<file path="config.mk">
export PLATFORM = ihp-sg13g2
export DESIGN_NAME = grf_sb
export DESIGN_NICKNAME = d
export VERILOG_FILES = /design/src/rtl/grf_pkg.sv /design/src/rtl/grf_sb_cnt.sv /design/src/rtl/grf_sb.sv
export SDC_FILE = /design/constraint.sdc
export NUM_CORES = 2
export LEC_CHECK = 0
export BUFFER_PORTS_ARGS = -buffer_cell sg13g2_buf_2
export CAP_MARGIN = 0
export CORE_MARGIN = 20
export CORE_UTILIZATION = 40
export DETAILED_ROUTE_END_ITERATION = 10
export GPL_ROUTABILITY_DRIVEN = 0
export SETUP_SLACK_MARGIN = 0.3
export SLEW_MARGIN = 20
export SYNTH_ARGS = -nofsm -noshare
export SYNTH_HDL_FRONTEND = slang
export SYNTH_SLANG_ARGS = --single-unit
</file>
<file path="constraint.sdc">
create_clock -name clk -period 2 [get_ports clk]
set_input_delay 0.4 -clock clk [delete_from_list [all_inputs] [get_ports clk]]
set_output_delay 0.4 -clock clk [all_outputs]
set_load 0.01 [all_outputs]
</file>
<file path="src/rtl/grf_pkg.sv">
// Shared constants for the scoreboarded general register file.
package grf_pkg;
  localparam int DATA_W_DEF = 32;
  localparam int ADDR_W_DEF = 5;
  localparam int PEND_W_DEF = 2;
  localparam int ZERO_REG   = 0;
endpackage

</file>
<file path="src/rtl/grf_sb_cnt.sv">
// Per-register in-flight-write counter: +1 on issue, -1 on write, clamped at both ends.
import grf_pkg::*;

module grf_sb_cnt #(
  parameter int PEND_W = PEND_W_DEF
) (
  input  logic              clk,
  input  logic              reset,
  input  logic              inc,
  input  logic              dec,
  output logic [PEND_W-1:0] cnt
);
  localparam logic [PEND_W-1:0] CNT_MAX = '1;

  logic [PEND_W-1:0] cnt_q = '0;
  logic [PEND_W-1:0] cnt_d;

  // inc and dec together cancel; dec at zero is an untracked write
  always_comb begin
    cnt_d = cnt_q;
    if (inc && !dec && cnt_q != CNT_MAX)
      cnt_d = cnt_q + 1'b1;
    else if (dec && !inc && cnt_q != '0)
      cnt_d = cnt_q - 1'b1;
  end

  always_ff @(posedge clk) begin
    if (reset) cnt_q <= '0;
    else       cnt_q <= cnt_d;
  end

  assign cnt = cnt_q;
endmodule

</file>
<file path="src/rtl/grf_sb.sv">
// Register file with write bypass and per-register pending-write scoreboard.
// Define GRF_TRACE_EN to print a trace line on every effective write.
import grf_pkg::*;

module grf_sb #(
  parameter int DATA_W = DATA_W_DEF,
  parameter int ADDR_W = ADDR_W_DEF,
  parameter int PEND_W = PEND_W_DEF
) (
  input  logic              clk,
  input  logic              reset,
  input  logic [ADDR_W-1:0] ra1,
  input  logic [ADDR_W-1:0] ra2,
  output logic [DATA_W-1:0] rd1,
  output logic [DATA_W-1:0] rd2,
  output logic              busy1,
  output logic              busy2,
  input  logic              we,
  input  logic [ADDR_W-1:0] wa,
  input  logic [DATA_W-1:0] wd,
  input  logic [31:0]       pc,
  input  logic              iss_valid,
  input  logic [ADDR_W-1:0] iss_addr,
  output logic              iss_ready
);
  localparam int                DEPTH   = 1 << ADDR_W;
  localparam logic [ADDR_W-1:0] ZERO    = ADDR_W'(ZERO_REG);
  localparam logic [PEND_W-1:0] CNT_MAX = '1;
  localparam logic [PEND_W-1:0] CNT_ONE = PEND_W'(1);

  logic [DATA_W-1:0] regs_q [DEPTH] = '{default: '0};
  logic [DATA_W-1:0] regs_d [DEPTH];
  logic [PEND_W-1:0] cnt    [DEPTH];
  logic              wr_hit;
  logic              iss_acc;

  assign wr_hit  = we && (wa != ZERO);
  assign iss_acc = iss_valid && iss_ready && (iss_addr != ZERO);

  always_comb begin
    regs_d = regs_q;
    if (wr_hit) regs_d[wa] = wd;
  end

  always_ff @(posedge clk) begin
    if (reset) regs_q <= '{default: '0};
    else       regs_q <= regs_d;
  end

  assign cnt[0] = '0;

  genvar g;
  generate
    for (g = 1; g < DEPTH; g++) begin : g_cnt
      grf_sb_cnt #(.PEND_W(PEND_W)) u_cnt (
        .clk   (clk),
        .reset (reset),
        .inc   (iss_acc && (iss_addr == ADDR_W'(g))),
        .dec   (we && (wa == ADDR_W'(g))),
        .cnt   (cnt[g])
      );
    end
  endgenerate

  // A same-cycle write to a full entry frees a slot, so the issue may proceed
  assign iss_ready = !((iss_addr != ZERO) && (cnt[iss_addr] == CNT_MAX) &&
                       !(we && (wa == iss_addr)));

  always_comb begin
    rd1   = (ra1 == ZERO) ? '0 : regs_q[ra1];
    rd2   = (ra2 == ZERO) ? '0 : regs_q[ra2];
    if (wr_hit && (wa == ra1)) rd1 = wd;
    if (wr_hit && (wa == ra2)) rd2 = wd;
    busy1 = (ra1 != ZERO) && (cnt[ra1] != '0) &&
            !(we && (wa == ra1) && (cnt[ra1] == CNT_ONE));
    busy2 = (ra2 != ZERO) && (cnt[ra2] != '0) &&
            !(we && (wa == ra2) && (cnt[ra2] == CNT_ONE));
  end

`ifdef GRF_TRACE_EN
  always_ff @(posedge clk) begin
    if (!reset && wr_hit) $display("@%h: $%d <= %h", pc, wa, wd);
  end
`else
  logic unused_pc;
  assign unused_pc = ^pc;
`endif
endmodule

</file>
==> out/metrics.yaml <==
status: "finished with violations"
violations: "max-fanout violations, negative setup slack"
yosysUniqueCellTypes: 37
timing.final.ws_setup_ns: -0.408
syn_inst: 6547
ys_ff_latch: 1054
pin_count: 155
cts.path.max_buffers: 4
drv_fanout: 1
crit_chain: "buf_16, buf_16, buf_16, buf_16, buf_16, buf_16, buf_16, buf_16, mux4_1, mux4_1, a21oi_2, o21ai_1, buf_4, buf_8"
hpwl_mm: 282
grt_util_all_layers_pct: 13.4
cp-end-kind: "output pin"
nNetsFinal: 8715
path_class: "primary input to output pin"
metal2Wirelength_mm: 159
grt_pass1_wl_mm: 505
routedWlPerCell_um: 41.7
clock-sinks: 1054
clock_latency_ns: 0.43
path_clk_slew_ns: 0.02
max_cap_viol_count: 0
finClkSkew_ns: 0.00351
fmax_mhz: 415
vias_per_cell: 6.77
overflow: 0
setup_viol: 67
drt-total-wl_mm: 360
hold_viol: 0
grt_max_degree: 17
place_ws_ns: -0.887
cp.required_ns: 1.60
rsz0062_at_grt: "true"
relSlewSlack_pct: 83.5
critPathMaxStageDelay_ns: 0.22
core_um2: 286000
metal3WireLength_mm: 175
fp.dieArea_um2: 334000
tritoncts: "built"
dp.cells: 8313
reg2reg_depth: 9
worst_path_most_repeated_cell: "buf_16"
taps: 0
cts_buffers: 181
min_path_type: "primary input to flop"
cts_root_buf: "buf_16"
htreeDepth: 5
placement_rows: 141
cp.arrival_ns: 2.01
tightest_slew_ns: 0.414
initial_utilization_pct: 40.4
die_x_um: 578
cp_max_fo: 5
first_global_vias: 56669
crit_path_top_delay_cell: "o21ai_1"
reg2reg_to: "g_cnt[17].u_cnt.cnt[0]"
wl_metal4_mm: 24.3
drt_iter0_markers: 5011
antenna_left: 0
yosys_warnings: 1
die_h_um: 578
r2r_slack_ns: 0.32
p_per_area_nw_per_um2: 363
vias: 58468
grt_antenna_before_repair: 2
start_kind: "primary input"
vdd_drop_max_mv: 13.4
final_cells: 8630
drive_above_1_share_pct: 16.7
cts_hold_buf: 0
yosysSeqAreaShare_pct: 44.7
period_needed_ns: 2.41
area_growth_pct: 29.4
leakage_uw: 9.64
portBuffers: 122
final_util_pct: 52.3
dr.pass1.iters: 5
drc: 0
critical_path.startpoint: "ra1[0]"
n_fill_cell: 15256
critPathCapture: "rd1[5]"
r2r-start: "g_cnt[21].u_cnt.cnt[0]"
drv_slew: 0
syn_area_um2: 116000
min_period_over_period_pct: 120
avgSynthCellArea_um2: 17.7
n_antenna_cell: 0
registers in the layout, indices dropped and copies added (netlist names):
register	flops
regs_q	992
g_cnt.u_cnt.cnt	62
logic make-up after synthesis:
family	synth area share [%]
buffers and inverters	6.29
other	0.00628
AO/OA/AOI/OAI	11.2
XOR/XNOR	0.577
flip-flops	44.7
AND/OR/NAND/NOR	17.0
multiplexers	20.3
worst min-delay path by stage:
stage | from | to | slack (ns) | depth (start not counted)
finish | wd[31] | regs_q[319] | 0.20 | 3
floorplan | regs_q[464] | regs_q[464] | 0.29 | 2
global placement | regs_q[748] | regs_q[748] | 0.29 | 2
CTS | wd[31] | regs_q[319] | 0.07 | 3
global route | wd[31] | regs_q[319] | 0.10 | 3
detailed placement | regs_q[2] | regs_q[2] | 0.30 | 2
power by group:
| part | total, µW | switching (µW) | internal (µW) |
|---|---|---|---|
| clock | 20600 | 7090 | 13500 |
| combinational | 4920 | 2330 | 2590 |
| sequential | 28800 | 86.2 | 28800 |
| total | 54300 | 9510 | 44800 |
layer usage:
metal	vias to the layer above	share of wire [%]	GRT usage (%)
Metal5	-	0.44	0.138
Metal4	84	6.7	1.04
Metal2	28222	44	29.3
Metal1	27429	-	-
Metal3	2733	49	23.7
synth_stat cells:
master / instances / area (µm²)
a21o_1: 4 / 50.8
a21oi_1: 1120 / 10200
a21oi_2: 21 / 305
a221oi_1: 90 / 1310
a22oi_1: 24 / 260
and2_1: 19 / 172
and3_1: 3 / 38.1
and3_2: 1 / 12.7
and4_1: 4 / 58.1
buf_1: 473 / 3430
buf_16: 5 / 227
buf_2: 299 / 2710
buf_4: 39 / 566
buf_8: 8 / 189
dfrbpq_1: 1054 / 51600
inv_1: 27 / 147
mux2_1: 133 / 2410
mux4_1: 553 / 21100
nand2_1: 2097 / 15200
nand2b_1: 40 / 363
nand3_1: 12 / 109
nand3b_1: 31 / 394
nand4_1: 1 / 10.9
nor2_1: 142 / 1030
nor2_2: 1 / 10.9
nor2b_1: 43 / 390
nor2b_2: 2 / 25.4
nor3_1: 39 / 354
nor3_2: 11 / 180
nor4_1: 74 / 806
nor4_2: 9 / 196
o21ai_1: 96 / 871
or2_1: 24 / 218
or3_1: 1 / 12.7
tiehi: 1 / 7.26
xnor2_1: 34 / 494
xor2_1: 12 / 174
cell usage in the layout (no fill, tap or decap), drive strengths merged, types with 4 or more instances in the layout:
cell and n:
a21oi 1141, and3 4, a22oi 24, tiehi 1054
and4 4, a221oi 90, nand2b 40, inv 28
mux2 133, or2 24, xnor2 34, and2 19
a21o 4, nor3 50, nor2b 45, o21ai 96
nand3b 31, nand2 2097, xor2 12, buf 1853
nor4 83, dfrbpq 1054, nor2 143, mux4 553
nand3 12
stage by stage:
stage / hold slack, ns / power [µW] / instance area [µm²] / setup TNS (ns)
floorplan: 0.285 / 31900 / 125000 / 0
global placement: 0.295 / 33300 / 135000 / -25.11
detailed placement: 0.298 / 33300 / 135000 / -29.13
CTS: 0.0737 / 54000 / 148000 / -13.90
global route: 0.100 / 55200 / 150000 / -18.12
finish: 0.200 / 54300 / 150000 / -13.39
timing repair:
action	4_1_cts	5_1_grt
resized for setup	448	110
setup endpoints to repair	83	97
setup buffers	101	30
pin swaps	113	86
area by class of cell:
class                   instances  area, µm²  share of cell area [%]
clock inverters                 1       7.26                 0.00485
repair buffers               1668      24000                    16.1
inverters                      27        174                   0.116
clock buffers                 185       8390                    5.61
multi-input cells            4641      57600                    38.5
flip-flops and latches       1054      51700                    34.6
tie cells                    1054       7650                    5.11
critical path: cells and delay by family:
| family | cells | cell delay (ns) |
|---|---|---|
| AO/OA/AOI/OAI | 2 | 0.32 |
| buffers and inverters | 10 | 0.84 |
| multiplexers | 2 | 0.42 |
Note: power is estimated with default switching activity, not from simulation.
